==> src/rtl/time_entry_controller.sv <==
// Keypad time-entry sequencer: walks HOUR -> MIN -> SEC on '#', stages two BCD digits
// per field, range-checks each field and strobes time_load once a full valid time is entered.
module time_entry_controller #(
    parameter int unsigned TIMEOUT_CYCLES = 10_000_000,
    parameter int unsigned TO_W           = 24
) (
    input  logic       clk,
    input  logic       rst,
    input  logic       set_start,
    input  logic [9:0] keypad,
    input  logic       sharp,
    input  logic       star,
    output logic [3:0] hour_ten_out,
    output logic [3:0] hour_one_out,
    output logic [3:0] min_ten_out,
    output logic [3:0] min_one_out,
    output logic [3:0] sec_ten_out,
    output logic [3:0] sec_one_out,
    output logic [1:0] field,
    output logic       busy,
    output logic       time_load,
    output logic       err_pulse,
    output logic       abort_pulse
);

    typedef enum logic [2:0] {S_IDLE, S_HOUR, S_MIN, S_SEC, S_LOAD} state_t;

    state_t            state, state_n;
    logic [9:0]        key_d;
    logic              sharp_d, star_d, start_d;
    logic [2:0][3:0]   ten_q, one_q, ten_n, one_n;
    logic [TO_W-1:0]   cnt, cnt_n;
    logic              load_n, err_n, abort_n;
    logic [1:0]        field_n;

    logic              key_ev, sharp_ev, star_ev, start_ev;
    logic [3:0]        digit;
    logic [1:0]        fidx;
    logic [6:0]        value;
    logic [6:0]        limit;

    assign key_ev   = (|keypad) && !(|key_d);
    assign sharp_ev = sharp && !sharp_d;
    assign star_ev  = star && !star_d;
    assign start_ev = set_start && !start_d;

    always_comb begin
        digit = '0;
        for (int unsigned i = 0; i < 10; i++) begin
            if (keypad[i]) digit = 4'(i);
        end
    end

    always_comb begin
        fidx  = 2'd0;
        limit = 7'd23;
        case (state)
            S_MIN:   begin fidx = 2'd1; limit = 7'd59; end
            S_SEC:   begin fidx = 2'd2; limit = 7'd59; end
            default: begin fidx = 2'd0; limit = 7'd23; end
        endcase
    end

    assign value = 7'(ten_q[fidx]) * 7'd10 + 7'(one_q[fidx]);

    always_comb begin
        state_n = state;
        ten_n   = ten_q;
        one_n   = one_q;
        cnt_n   = cnt;
        load_n  = 1'b0;
        err_n   = 1'b0;
        abort_n = 1'b0;
        case (state)
            S_IDLE: begin
                cnt_n = '0;
                if (start_ev) begin
                    ten_n   = '0;
                    one_n   = '0;
                    state_n = S_HOUR;
                end
            end
            S_HOUR, S_MIN, S_SEC: begin
                // star beats sharp beats digit; losers in the same cycle are dropped
                if (star_ev) begin
                    abort_n = 1'b1;
                    cnt_n   = '0;
                    state_n = S_IDLE;
                end else if (sharp_ev) begin
                    cnt_n = '0;
                    if (value <= limit) begin
                        case (state)
                            S_HOUR:  state_n = S_MIN;
                            S_MIN:   state_n = S_SEC;
                            default: begin state_n = S_LOAD; load_n = 1'b1; end
                        endcase
                    end else begin
                        ten_n[fidx] = '0;
                        one_n[fidx] = '0;
                        err_n       = 1'b1;
                    end
                end else if (key_ev) begin
                    cnt_n = '0;
                    if ($onehot(keypad)) begin
                        ten_n[fidx] = one_q[fidx];
                        one_n[fidx] = digit;
                    end
                end else if (cnt == TO_W'(TIMEOUT_CYCLES - 1)) begin
                    abort_n = 1'b1;
                    cnt_n   = '0;
                    state_n = S_IDLE;
                end else begin
                    cnt_n = cnt + 1'b1;
                end
            end
            default: begin
                cnt_n   = '0;
                state_n = S_IDLE;
            end
        endcase
    end

    always_comb begin
        case (state_n)
            S_HOUR:  field_n = 2'd0;
            S_MIN:   field_n = 2'd1;
            S_SEC:   field_n = 2'd2;
            default: field_n = 2'd3;
        endcase
    end

    always_ff @(posedge clk or posedge rst) begin
        if (rst) begin
            state       <= S_IDLE;
            key_d       <= '0;
            sharp_d     <= 1'b0;
            star_d      <= 1'b0;
            start_d     <= 1'b0;
            ten_q       <= '0;
            one_q       <= '0;
            cnt         <= '0;
            field       <= 2'd3;
            busy        <= 1'b0;
            time_load   <= 1'b0;
            err_pulse   <= 1'b0;
            abort_pulse <= 1'b0;
        end else begin
            state       <= state_n;
            key_d       <= keypad;
            sharp_d     <= sharp;
            star_d      <= star;
            start_d     <= set_start;
            ten_q       <= ten_n;
            one_q       <= one_n;
            cnt         <= cnt_n;
            field       <= field_n;
            busy        <= (state_n != S_IDLE);
            time_load   <= load_n;
            err_pulse   <= err_n;
            abort_pulse <= abort_n;
        end
    end

    assign hour_ten_out = ten_q[0];
    assign hour_one_out = one_q[0];
    assign min_ten_out  = ten_q[1];
    assign min_one_out  = one_q[1];
    assign sec_ten_out  = ten_q[2];
    assign sec_one_out  = one_q[2];

endmodule
==> config.mk <==
export PLATFORM = ihp-sg13g2
export DESIGN_NAME = time_entry_controller
export DESIGN_NICKNAME = d
export VERILOG_FILES = /design/src/rtl/time_entry_controller.sv
export SDC_FILE = /design/constraint.sdc
export NUM_CORES = 1
export LEC_CHECK = 0
export BUFFER_PORTS_ARGS = -buffer_cell sg13g2_buf_2
export CAP_MARGIN = 5
export CELL_PAD_IN_SITES_DETAIL_PLACEMENT = 1
export CELL_PAD_IN_SITES_GLOBAL_PLACEMENT = 2
export CORE_UTILIZATION = 29
export DETAILED_ROUTE_END_ITERATION = 12
export PLACE_DENSITY_LB_ADDON = 0.1
export SLEW_MARGIN = 20
export SYNTH_ARGS = -nofsm -noshare
export SYNTH_HDL_FRONTEND = slang
export SYNTH_SLANG_ARGS = --single-unit
==> constraint.sdc <==
create_clock -name clk -period 3.95 [get_ports clk]
set_input_delay 0.1975 -clock clk [delete_from_list [all_inputs] [get_ports clk]]
set_output_delay 0.1975 -clock clk [all_outputs]
set_load 0.05 [all_outputs]
==> results by stage, run 1 <==
Hold path:
- Counting instances, the worst hold path has a depth of 1.
- The path class of the tightest hold or removal check is primary input to flop.

Synth:
- After Yosys synthesis, XOR and XNOR cells account for 6.84% of the synthesized area.
- The simple-gate area share of the yosys netlist is 21.5%.
- Synthesis produced a netlist with a net count of 408.
- The number of warnings reported in the yosys synthesis log is 1.
- The fraction of the mapped netlist area in compound gates is 10.7%.
- Synthesis inferred 69 register bits.
- The mean instance size in the synthesized netlist is 16.7 µm².
- The multiplexer share of the synthesized area is 4.44%.
- Counting every instance in the synthesized netlist gives 393.
- In this run the biggest area consumer among cell types represents 51.4% of the synthesized area.
- The share of the Yosys chip area taken by registers is 51.4%.
- The number of different library cells in the post-synthesis netlist is 36.
- Of all cell types, the one taking the most synthesized area is dfrbpq_1.
- By area, the combinational part of the netlist is dominated by simple AND/OR/NAND/NOR gates.
- Ranked by total cell area, the synthesized netlist is headed by dfrbpq_1, nor2_1, xnor2_1.
- The netlist area before placement is 0.00658 mm².

Layout:
- The area growth from synthesis to layout is 19.3%.
- The library cells used most frequently in the layout, excluding fill and tap cells, are dfrbpq_1, inv_1, buf_2.
- The number of antenna diodes in the final layout is 0.
- The library cell used most frequently in the layout, excluding fill and tap cells, is dfrbpq_1.
- The filler cells instantiated in the layout total 1547.
- The count of nets after finishing is 482.
- In the final layout, the share of cells above drive strength 1 is 14.9%.
- For this run, the number of standard cells in the final layout without fillers is 476.

Place:
- At the end of routability-driven placement, the weighted congestion stood at 0.490.
- The placed instance count is 444.
- The count of buffers added on input and output ports is 44.
- The HPWL after detailed placement is 10500 µm.

Global routing:
- The largest net degree at the start of global routing is 17.
- The number of antenna violations at the first check in global routing is 0.
- The overall global routing resource usage is 5.75%.
- The overflow left after global routing is 0.
- The first global-routing pass estimated 21700 µm of wire.
- The via count of the first global-routing pass was 3252.

Clock tree:
- The number of clock sinks is 69.
- In this run the deepest clock path goes through 2 buffers.
- TritonCTS built the clock tree.
- The H-tree was split into 4 levels.
- Clock tree synthesis inserted a total of 17 buffers.
- The cell at the root of the clock tree is buf_8.
- For the worst-skew pair, the clock arrives at the later sink with an insertion delay of 0.30 ns.
- The clock slew seen by the registers of the worst setup and hold paths is 0.03 ns.
- The count of buffers added by post-CTS timing repair for setup is 0.

Routing:
- The first detailed-routing pass ran for 4 iterations.
- The DRC violation total after the first TritonRoute iteration is 117.
- The detailed-route wire length per cell is 28.8 µm.
- The number of design rule violations left after detail routing is 0.
- The final wirelength is 13700 µm.
- The remaining number of nets flagged by the antenna check after routing is 0.
- The per-cell via count in the routed design is 6.07.
- The total number of vias is 2887.

Floorplan:
- In this run the count of I/O pins placed on the die edge is 45.
- The die is 186 µm tall.
- The initial utilization of the core area, before any placement, comes to 29.7%.
- The die span in x is 186 µm.
- The area of the placeable core is 0.0221 mm².
- The number of tap cells added at floorplan is 0.
- The floorplan step defined a die boundary enclosing 0.0344 mm².
- The floorplan has 39 rows.

Pwr:
- The total power consumption of the routed design is 0.00196 W.
- The worst-case vdd ir drop is 2.26 mV.
- The total power divided by cell area is 250 mW/mm².
- In this run the static leakage power is 899 nW.

STA:
- The number of hold-slack violations in the final timing report is 0.
- The smallest hold slack is 0.0292 ns.
- The fmax is 416 MHz.
- The max-fanout violation count was 1.
- Setup violations remaining at the end of the flow were counted as 0.
- Across the routed clock network, the largest skew measured is 0.0110 ns.
- For the final routed database, the setup TNS stands at 0 ns.
- The worst path needs 2.40 ns of the cycle, external delays included.
- The slew of the pin with the lowest slew margin is 0.575 ns.
- The relative slew slack is 77.1%.
- In the finished design, the share of the clock period the worst path needs comes to 60.8%.
- The number of slew-limit violations in the final report came to 0.
- Setup repair after global routing left no endpoint under its margin.

Setup path:
- The kind of start point of the critical path is a flop.
- The number of cells on the worst reg-to-reg path is 11.
- The worst endpoint required time is 4.12 ns.
- In this run the worst path has a maximum fanout of 8.
- Data on the critical path arrives at its endpoint at 2.57 ns.
- The critical path start-end classification is flop to flop.
- The capturing element type of the critical path is a flop.

Outcome:
- The run finished, with violations left.
- The final reports fail on fanout limit.

Run:
- The number of violations of the max-capacitance limit is 0.
-- worst paths after layout --
check	start	endpoint	slack [ns]
max	state[0]	min_one_out[0]	1.55
min in group asynchronous	rst	cnt[0]	0.23
min	keypad[1]	key_d[1]	0.03
max reg2reg	state[0]	min_one_out[0]	1.55
min reg2reg	min_one_out[0]	min_ten_out[0]	0.30
max in group asynchronous	rst	hour_ten_out[2]	2.90
-- worst max-delay path, stage by stage (launching register included) --
cell      delay (ns)
dfrbpq_1        0.28
buf_1           0.23
mux2_1          0.22
mux2_1          0.22
or2_1           0.14
a21oi_1         0.09
o21ai_1         0.08
a221oi_1        0.20
or3_1           0.15
nand3b_1        0.16
a22oi_1         0.39
o21ai_1         0.11
-- report_power, final --
group,internal [W],switching [W]
combinational,0.0000401,0.0000767
clock,0.000614,0.000258
sequential,0.000962,0.00000747
-- logic make-up after synthesis --
| kind of cell | Yosys count |
|---|---|
| AND/OR/NAND/NOR | 160 |
| multiplexers | 16 |
| XOR/XNOR | 31 |
| flip-flops | 69 |
| buffers and inverters | 47 |
| AO/OA/AOI/OAI | 70 |
-- flip-flops by register name, summed over array words and instances (netlist names), 2 cells and up --
register / flops
hour_one_out: 4
sec_one_out: 4
field: 2
min_ten_out: 4
key_d: 10
cnt: 24
min_one_out: 4
sec_ten_out: 4
hour_ten_out: 4
state: 3
-- synthesized netlist by cell type (all sizes together) --
master	number
and4	3
a21oi	21
or2	7
or4	3
nor2b	10
a21o	13
a221oi	2
dfrbpq	69
xor2	11
inv	34
nand2b	7
and3	2
buf	13
o21ai	31
xnor2	20
nor3	16
and2	4
nor4	7
nand3b	1
a22oi	3
nand2	38
mux2	16
nand3	10
nand4	4
nor2	43
or3	5
-- stage by stage --
stage / setup WS [ns] / area, µm² / utilization [%]
after CTS: 1.52 / 7840 / 35.4
after global routing: 1.32 / 7840 / 35.4
after global placement: 1.52 / 6970 / 31.5
after detailed placement: 1.53 / 6970 / 31.5
after floorplan: 2.00 / 6580 / -
final: 1.55 / 7840 / 35.4
-- routing by layer --
layer	track usage, %	routed length [µm]
Metal5	0	0
Metal4	0	32
Metal3	10.1	6650
Metal2	13.2	7010
-- timing repair --
item,4_1_cts,5_1_grt
resized for setup,0,0
hold buffers,4,0
hold endpoints to repair,4,0
-- layout make-up --
cell class / count / area, µm² / share of cell area, %
inverters: 34 / 185 / 2.36
clock inverters: 11 / 59.9 / 0.764
flip-flops and latches: 69 / 3380 / 43.1
multi-input cells: 277 / 2860 / 36.4
repair buffers: 68 / 610 / 7.77
clock buffers: 17 / 749 / 9.56
(Power assumes the default switching activity.)
==> inputs of run 2 (changes only) <==
clock period = 2 ns   (was 3.95 ns; I/O delays follow)
==> run 2 against run 1 <==
Against the previous run: the flow finishes with violations (fanout limit, setup timing); non-clock buffer count is 51 higher; worst hold slack better by 0.19 ns; via count is 5.3% higher; highest routed layer unchanged.
==> results by stage, run 2 (synthesized netlist as in run 1, its figures left out) <==
Outcome:
- The run finished, with violations left.
- The final reports fail on fanout limit, setup timing.

STA:
- The max-fanout violation count is 1.
- The number of slew-limit violations in the final report came to 0.
- The worst clock skew on the final layout is 0.00427 ns.
- The fmax is 492 MHz.
- Hold is met by 0.218 ns.
- The final setup violation count is 9.
- Setup repair after global routing could not meet its margin everywhere.
- The number of hold-slack violations in the final timing report was 0.
- The relative slew slack is 87.9%.
- The routed design could run at a clock period as short as 2.03 ns.
- The final worst setup slack is -0.0338 ns.
- At the pin with the least slew margin, the transition time is 0.303 ns.
- The worst path uses 102% of the clock period.
- The setup TNS is -0.0767 ns.

Global routing:
- The number of antenna violations at the first check in global routing is 0.
- The first global-routing pass estimated 22800 µm of wire.
- The via count of the first global-routing pass is 3440.
- The overall global routing resource usage is 5.97%.
- The largest net degree at the start of global routing is 17.
- The overflow left after global routing is 0.

Layout:
- The number of flip-flops in the largest register is 24.
- Relative to the synthesized area, the layout overhead comes to 27.8%.
- The finished cells cover 0.00841 mm².
- Cells fill 38.0% of the core in the end.
- The fraction of layout instances using a drive strength above 1 is 16.9%.
- In the final layout, the registers with the most flip-flops are cnt (24), key_d (10).
- The register with the most flip-flops in the final layout is cnt.
- In the final design database the tool counted 533 nets.
- The most common cell after layout, fill and taps aside is dfrbpq_1.
- In the layout the commonest cells are dfrbpq_1, buf_1, buf_2.
- The antenna diode count is 0.
- The total of fill cells in the finished design is 1553.
- The multi-input combinational cells in the finished layout cover a total of 0.00289 mm².
- The area taken by flip-flops and latches is 0.00338 mm².

Routing:
- For this block, wires on Metal2 add up to 7610 µm.
- The highest routed metal layer is Metal4.
- The remaining number of nets flagged by the antenna check after routing is 0.
- The detailed-routed wire length on Metal3 is 6720 µm.
- The total number of vias is 3041.
- For this block, the initial DRC count from the detailed router was 84.
- The per-cell via count in the routed design is 5.77.
- The detailed-router iteration count before antenna repair is 4.
- The Metal4 wire length is 27 µm.
- The final wirelength is 14400 µm.
- The number of design rule violations left after detail routing is 0.
- After detailed routing, the average wire length per cell comes to 27.2 µm.

Setup path:
- Of all nets on the critical path, the largest fanout is 8.
- The signal on the critical path passes through mux2_1 > mux2_2 > buf_1 > nand2_1 > nor3_1 > a221oi_1 > a221oi_1 > or4_1 > mux2_1 > o21ai_1 > mux2_1.
- The largest individual stage delay along the critical path comes from the cell or4_1.
- The capturing element type of the critical path is a flop.
- The critical path data arrival time is 2.21 ns.
- The worst setup path is of the flop to flop kind.
- The worst setup path is launched from a flop.
- The worst endpoint required time is 2.18 ns.
- The delay contributed by the slowest stage of the critical path is 0.27 ns.
- In this design, the critical path's most frequently occurring cell is mux2_1.

Pwr:
- The analysis attributes to cell leakage a power of 862 nW.
- The worst-case vdd ir drop is 13.6 mV.
- The combinational share of power is 7.0%.
- The total power divided by cell area is 465 mW/mm².
- Sequential cells burn 49.0% of the power.
- The reported net switching power is 0.000686 W.
- The switching portion of total power is 17.5%.
- Cell internal power was estimated by the tool at 0.00322 W.
- The part of the power in the clock network is 44.1%.

Clock tree:
- The number of clock sinks is 69.
- Counting along the longest clock path gives a buffer depth of 2.
- Clock-pin slew was measured on the worst setup and hold paths at 0.03 ns.
- The H-tree generated during clock tree synthesis spans 4 levels.
- TritonCTS built the clock tree.
- The TritonCTS buffer count is 17.
- The cell at the root of the clock tree is buf_8.
- The clock network latency to the later pin of the worst-skew pair is 0.30 ns.

Place:
- Input and output buffers added on the ports amount to 44.
- The instance area after placement is 0.00726 mm².
- The worst setup slack after placement is -0.101 ns.
- The global placement routability congestion is 0.492.
- The HPWL after detailed placement is 10700 µm.

Floorplan:
- The area of the placeable core is 0.0221 mm².
- The die covers 0.0344 mm².
- Pin placement for this block handled 45 I/O pins.
- The floorplan has 39 rows.
- The die is 186 µm tall.
- The flow inserted 0 tap cells.
- In this run the horizontal extent of the chip is 186 µm.
- For this configuration, the core starts out at a cell density of 29.7%.

Run:
- The number of violations of the max-capacitance limit is 0.

Hold path:
- The worst hold-check path type is primary input to async pin.
-- run 2: worst max-delay path, delay by kind of cell, from the launching register on --
| kind | cells | cell delay [ns] |
|---|---|---|
| buffers and inverters | 1 | 0.09 |
| muxes | 4 | 0.71 |
| DFF | 1 | 0.25 |
| and+or+nand+nor | 3 | 0.36 |
| AOI/OAI and AO/OA | 3 | 0.51 |
-- run 2: power by group through the flow --
stage | combinational, W | sequential (W) | clock [W]
6_report | 0.000273 | 0.00191 | 0.00172
3_5_place_dp | 0.000256 | 0.00193 | 0
5_1_grt | 0.000302 | 0.00192 | 0.00182
4_1_cts | 0.000273 | 0.00192 | 0.00176
2_1_floorplan | 0.000135 | 0.00195 | 0
3_3_place_gp | 0.000255 | 0.00193 | 0
-- run 2: through the flow --
stage	cells	power, W
2_1_floorplan	393	0.00209
3_3_place_gp	477	0.00219
3_5_place_dp	477	0.00219
4_1_cts	520	0.00395
5_1_grt	527	0.00404
6_report	527	0.00391
-- run 2: area by class of cell --
class,instances,area share [%]
Clock buffer,17,8.91
Timing Repair Buffer,119,13.6
Clock inverter,11,0.712
Sequential cell,69,40.2
Multi-Input combinational cell,277,34.3
Inverter,34,2.20
-- run 2: worst paths after layout --
path | start | endpoint | slack (ns) | depth (start not counted)
max in group asynchronous | rst | hour_one_out[0] | 1.23 | 4
min in group clk | star | star_d | 0.28 | 2
max | state[0] | field[1] | -0.03 | 11
max reg2reg | state[0] | field[1] | -0.03 | 11
min reg2reg | min_one_out[0] | min_ten_out[0] | 0.30 | 2
min | rst | sec_one_out[3] | 0.22 | 2
-- run 2: timing repair --
| item | CTS | global route |
|---|---|---|
| gates resized for setup | 3 | 9 |
| pin swaps | 2 | 8 |
| endpoints found under the setup margin | 28 | 28 |
| setup buffers | 2 | 7 |
| endpoints found under the hold margin | 13 | 0 |
| hold buffers | 13 | 0 |
-- run 2: routing by layer --
layer | vias up | track usage, %
Metal1 | 1644 | -
Metal2 | 1391 | 14.2
Metal3 | 6 | 10.1
Metal4 | 0 | 0
Metal5 | - | 0
==> inputs of run 3 (changes only) <==
PLACE_DENSITY_LB_ADDON = 0.05   (was 0.1)
SETUP_SLACK_MARGIN = 0.15   (was unset)
==> run 3 against run 2 <==
Against the previous run: the run still ends with fanout limit, setup timing unresolved; first-iteration DRC count shrank 8.3%; global-route usage barely moved; clock power about the same; routed wire length is 2.3% higher; highest routed layer unchanged; power increased by 0.34%.
==> results by stage, run 3 (synthesized netlist as in run 1, its figures left out) <==
Clock tree:
- The CTS tree is built.
- The number of clock sinks is 69.
- No sink is reached through more buffers than the 2 on the longest clock path.
- CTS placed an instance of buf_8 at the clock tree root.
- Clock-pin slew was measured on the worst setup and hold paths at 0.03 ns.
- Clock latency on the worst-skew pair, taken at its later pin, is 0.30 ns.
- The H-tree generated during clock tree synthesis spans 4 levels.
- Counting the buffers created by CTS gives 17.

Setup path:
- By instance count, the cell type seen most on the critical path is mux2_1.
- The worst setup path is captured at a flop.
- The signal on the critical path passes through buf_8 > mux2_1 > mux2_2 > buf_4 > buf_8 > a21oi_1 > o21ai_1 > a21oi_1 > a22oi_1 > or4_1 > mux2_1 > o21ai_1 > mux2_1.
- The kind of start point of the critical path is a flop.
- The delay contributed by the slowest stage of the critical path is 0.27 ns.
- The register-to-register path setup slack is -0.006 ns.
- For the worst setup path, the data arrival time is 2.18 ns.
- Of all nets on the critical path, the largest fanout is 8.
- The worst setup path is of the flop to flop kind.
- The depth of the worst register-to-register path is 13.
- The reg-to-reg critical path startpoint is state[0].
- The worst register-to-register path ends at field[1].
- The largest individual stage delay along the critical path comes from the cell or4_1.
- The worst endpoint required time is 2.18 ns.

Layout:
- The register with the most flip-flops in the layout has 24 of them.
- The count of nets after finishing is 562.
- In the final layout, the registers with the most flip-flops are cnt (24), key_d (10).
- The library cell used most frequently in the layout, excluding fill and tap cells, is buf_1.
- The final standard cell utilization of the core is 39.7%.
- The library cells used most frequently in the layout, excluding fill and tap cells, are buf_1, dfrbpq_1, buf_2.
- The antenna diode count is 0.
- The register with the most flip-flops is cnt.
- The area growth from synthesis to layout is 33.7%.
- In the final layout, the share of cells above drive strength 1 is 20.0%.

Routing:
- Wire segments on Metal4 add up to 59 µm in the final route.
- The first routing iteration left 77 violations.
- After detailed routing, the number of vias per cell comes to 5.68.
- The remaining number of nets flagged by the antenna check after routing is 0.
- For this run, design rule violations remaining after detail routing come to 0.
- The final layout contains routed wiring with a total length of 14700 µm.
- The detailed-route wire length per cell is 26.4 µm.
- The detailed-routed wire length on Metal3 is 6830 µm.
- The detailed-router iteration count before antenna repair is 4.
- The total number of vias is 3159.
- For this block, wires on Metal2 add up to 7790 µm.

Floorplan:
- The die is 186 µm tall.
- The number of tap cells added at floorplan is 0.
- The die span in x is 186 µm.
- The area of the placeable core is 0.0221 mm².
- For this design the top-level I/O count stands at 45.
- The floorplan row count is 39.
- The initial utilization of the core area, before any placement, comes to 29.7%.
- The floorplan step defined a die boundary enclosing 0.0344 mm².

STA:
- At the pin with the least slew margin, the transition time is 0.267 ns.
- After layout, the worst setup slack is -0.00614 ns.
- Setup repair after global routing could not meet its margin everywhere.
- After layout, the worst path uses 100% of the clock period.
- The fmax is 498 MHz.
- The number of slew-limit violations in the final report was 0.
- The max-fanout violation count was 1.
- The final setup violation count is 2.
- The worst clock skew on the final layout is 0.0135 ns.
- The relative slew slack is 89.4%.
- The smallest hold slack is 0.123 ns.
- The number of hold-slack violations in the final timing report was 0.
- Counting I/O delays and the setup requirement, the final critical path takes 2.01 ns.

Pwr:
- The portion of total power attributed to sequential cells is 48.8%.
- The reported net switching power is 0.000683 W.
- In this run the static leakage power is 845 nW.
- The switching portion of total power is 17.4%.
- Internal power comes to 0.00324 W.
- The clock network burns 43.7% of the power.
- The worst-case vdd ir drop is 6.07 mV.
- Per report_power, the combinational group accounts for 7.5% of the total.
- Power spread over the standard cell area amounts to 447 mW/mm².

Hold path:
- The tightest min-delay check is of the primary input to async pin type.

Run:
- The number of violations of the max-capacitance limit is 0.

Place:
- The global placement routability congestion is 0.503.
- The worst setup slack after placement is -0.0822 ns.
- The count of input and output buffers is 44.
- The HPWL after detailed placement is 10900 µm.

Global routing:
- The number of antenna violations at the first check in global routing was 0.
- The first global-routing pass estimated 23100 µm of wire.
- The overall global routing resource usage is 5.98%.
- Global routing finished with a remaining overflow of 0.
- The via count of the first global-routing pass came to 3521.
- Entering global routing, the biggest net connects 17 pins.

Outcome:
- The checks that failed: fanout limit, setup timing.
- The run finished, with violations left.
[run 3: cell types whose count changed in the layout (fill, tap and decap cells not counted), sizes merged]
cell,delta
buf,+29
[run 3: through the flow]
step,TNS (ns),instances,area (µm²),total power (W)
after global placement,-0.418,476,7310,0.00219
after detailed placement,-1.24,476,7310,0.00219
after floorplan,0,393,6660,0.00210
after CTS,-0.0409,532,8510,0.00395
final,-0.00890,556,8790,0.00392
after global routing,-3.17,556,8790,0.00405
[run 3: layer usage]
layer | vias up | part of all wire, % | track usage [%]
Metal1 | 1693 | - | -
Metal4 | 0 | 0.40 | 0
Metal5 | - | 0 | 0
Metal2 | 1452 | 53 | 13.9
Metal3 | 14 | 47 | 10.3
[run 3: power groups by stage]
stage / Clock (W) / Combinational, W / Sequential, W
CTS: 0.00175 / 0.000288 / 0.00191
global route: 0.00181 / 0.000327 / 0.00192
floorplan: 0 / 0.000145 / 0.00195
global placement: 0 / 0.000263 / 0.00193
finish: 0.00172 / 0.000296 / 0.00191
detailed placement: 0 / 0.000264 / 0.00193
[run 3: worst max-delay path, delay by kind of cell (launching register included)]
family	cells	cell delay, ns
compound gates	5	0.55
buf+inv	3	0.26
flops	1	0.19
mux	4	0.63
simple gates	1	0.27
[run 3: final cells by class]
| cell class | instances | area (µm²) |
|---|---|---|
| Clock buffer | 17 | 749 |
| Sequential cell | 69 | 3390 |
| Clock inverter | 11 | 59.9 |
| Multi-Input combinational cell | 277 | 2920 |
| Fill cell | 1551 | 13400 |
| Timing Repair Buffer | 148 | 1490 |
| Inverter | 34 | 187 |
[run 3: worst max path at each step]
| stage | from | end | slack (ns) | cells past startpoint |
|---|---|---|---|---|
| CTS | state[0] | field[1] | -0.03 | 12 |
| floorplan | state[2] | field[1] | 0.10 | 12 |
| global route | state[0] | field[1] | -0.17 | 12 |
| global placement | state[1] | hour_ten_out[1] | -0.04 | 11 |
| detailed placement | state[1] | hour_ten_out[0] | -0.08 | 11 |
| finish | state[0] | field[1] | -0.006 | 13 |
[run 3: repair_timing]
item | in CTS | in global routing
endpoints found under the hold margin | 13 | 0
setup endpoints to repair | 32 | 37
setup buffers | 15 | 24
hold buffers | 13 | 0
gates resized for setup | 10 | 20
pin swaps | 18 | 17
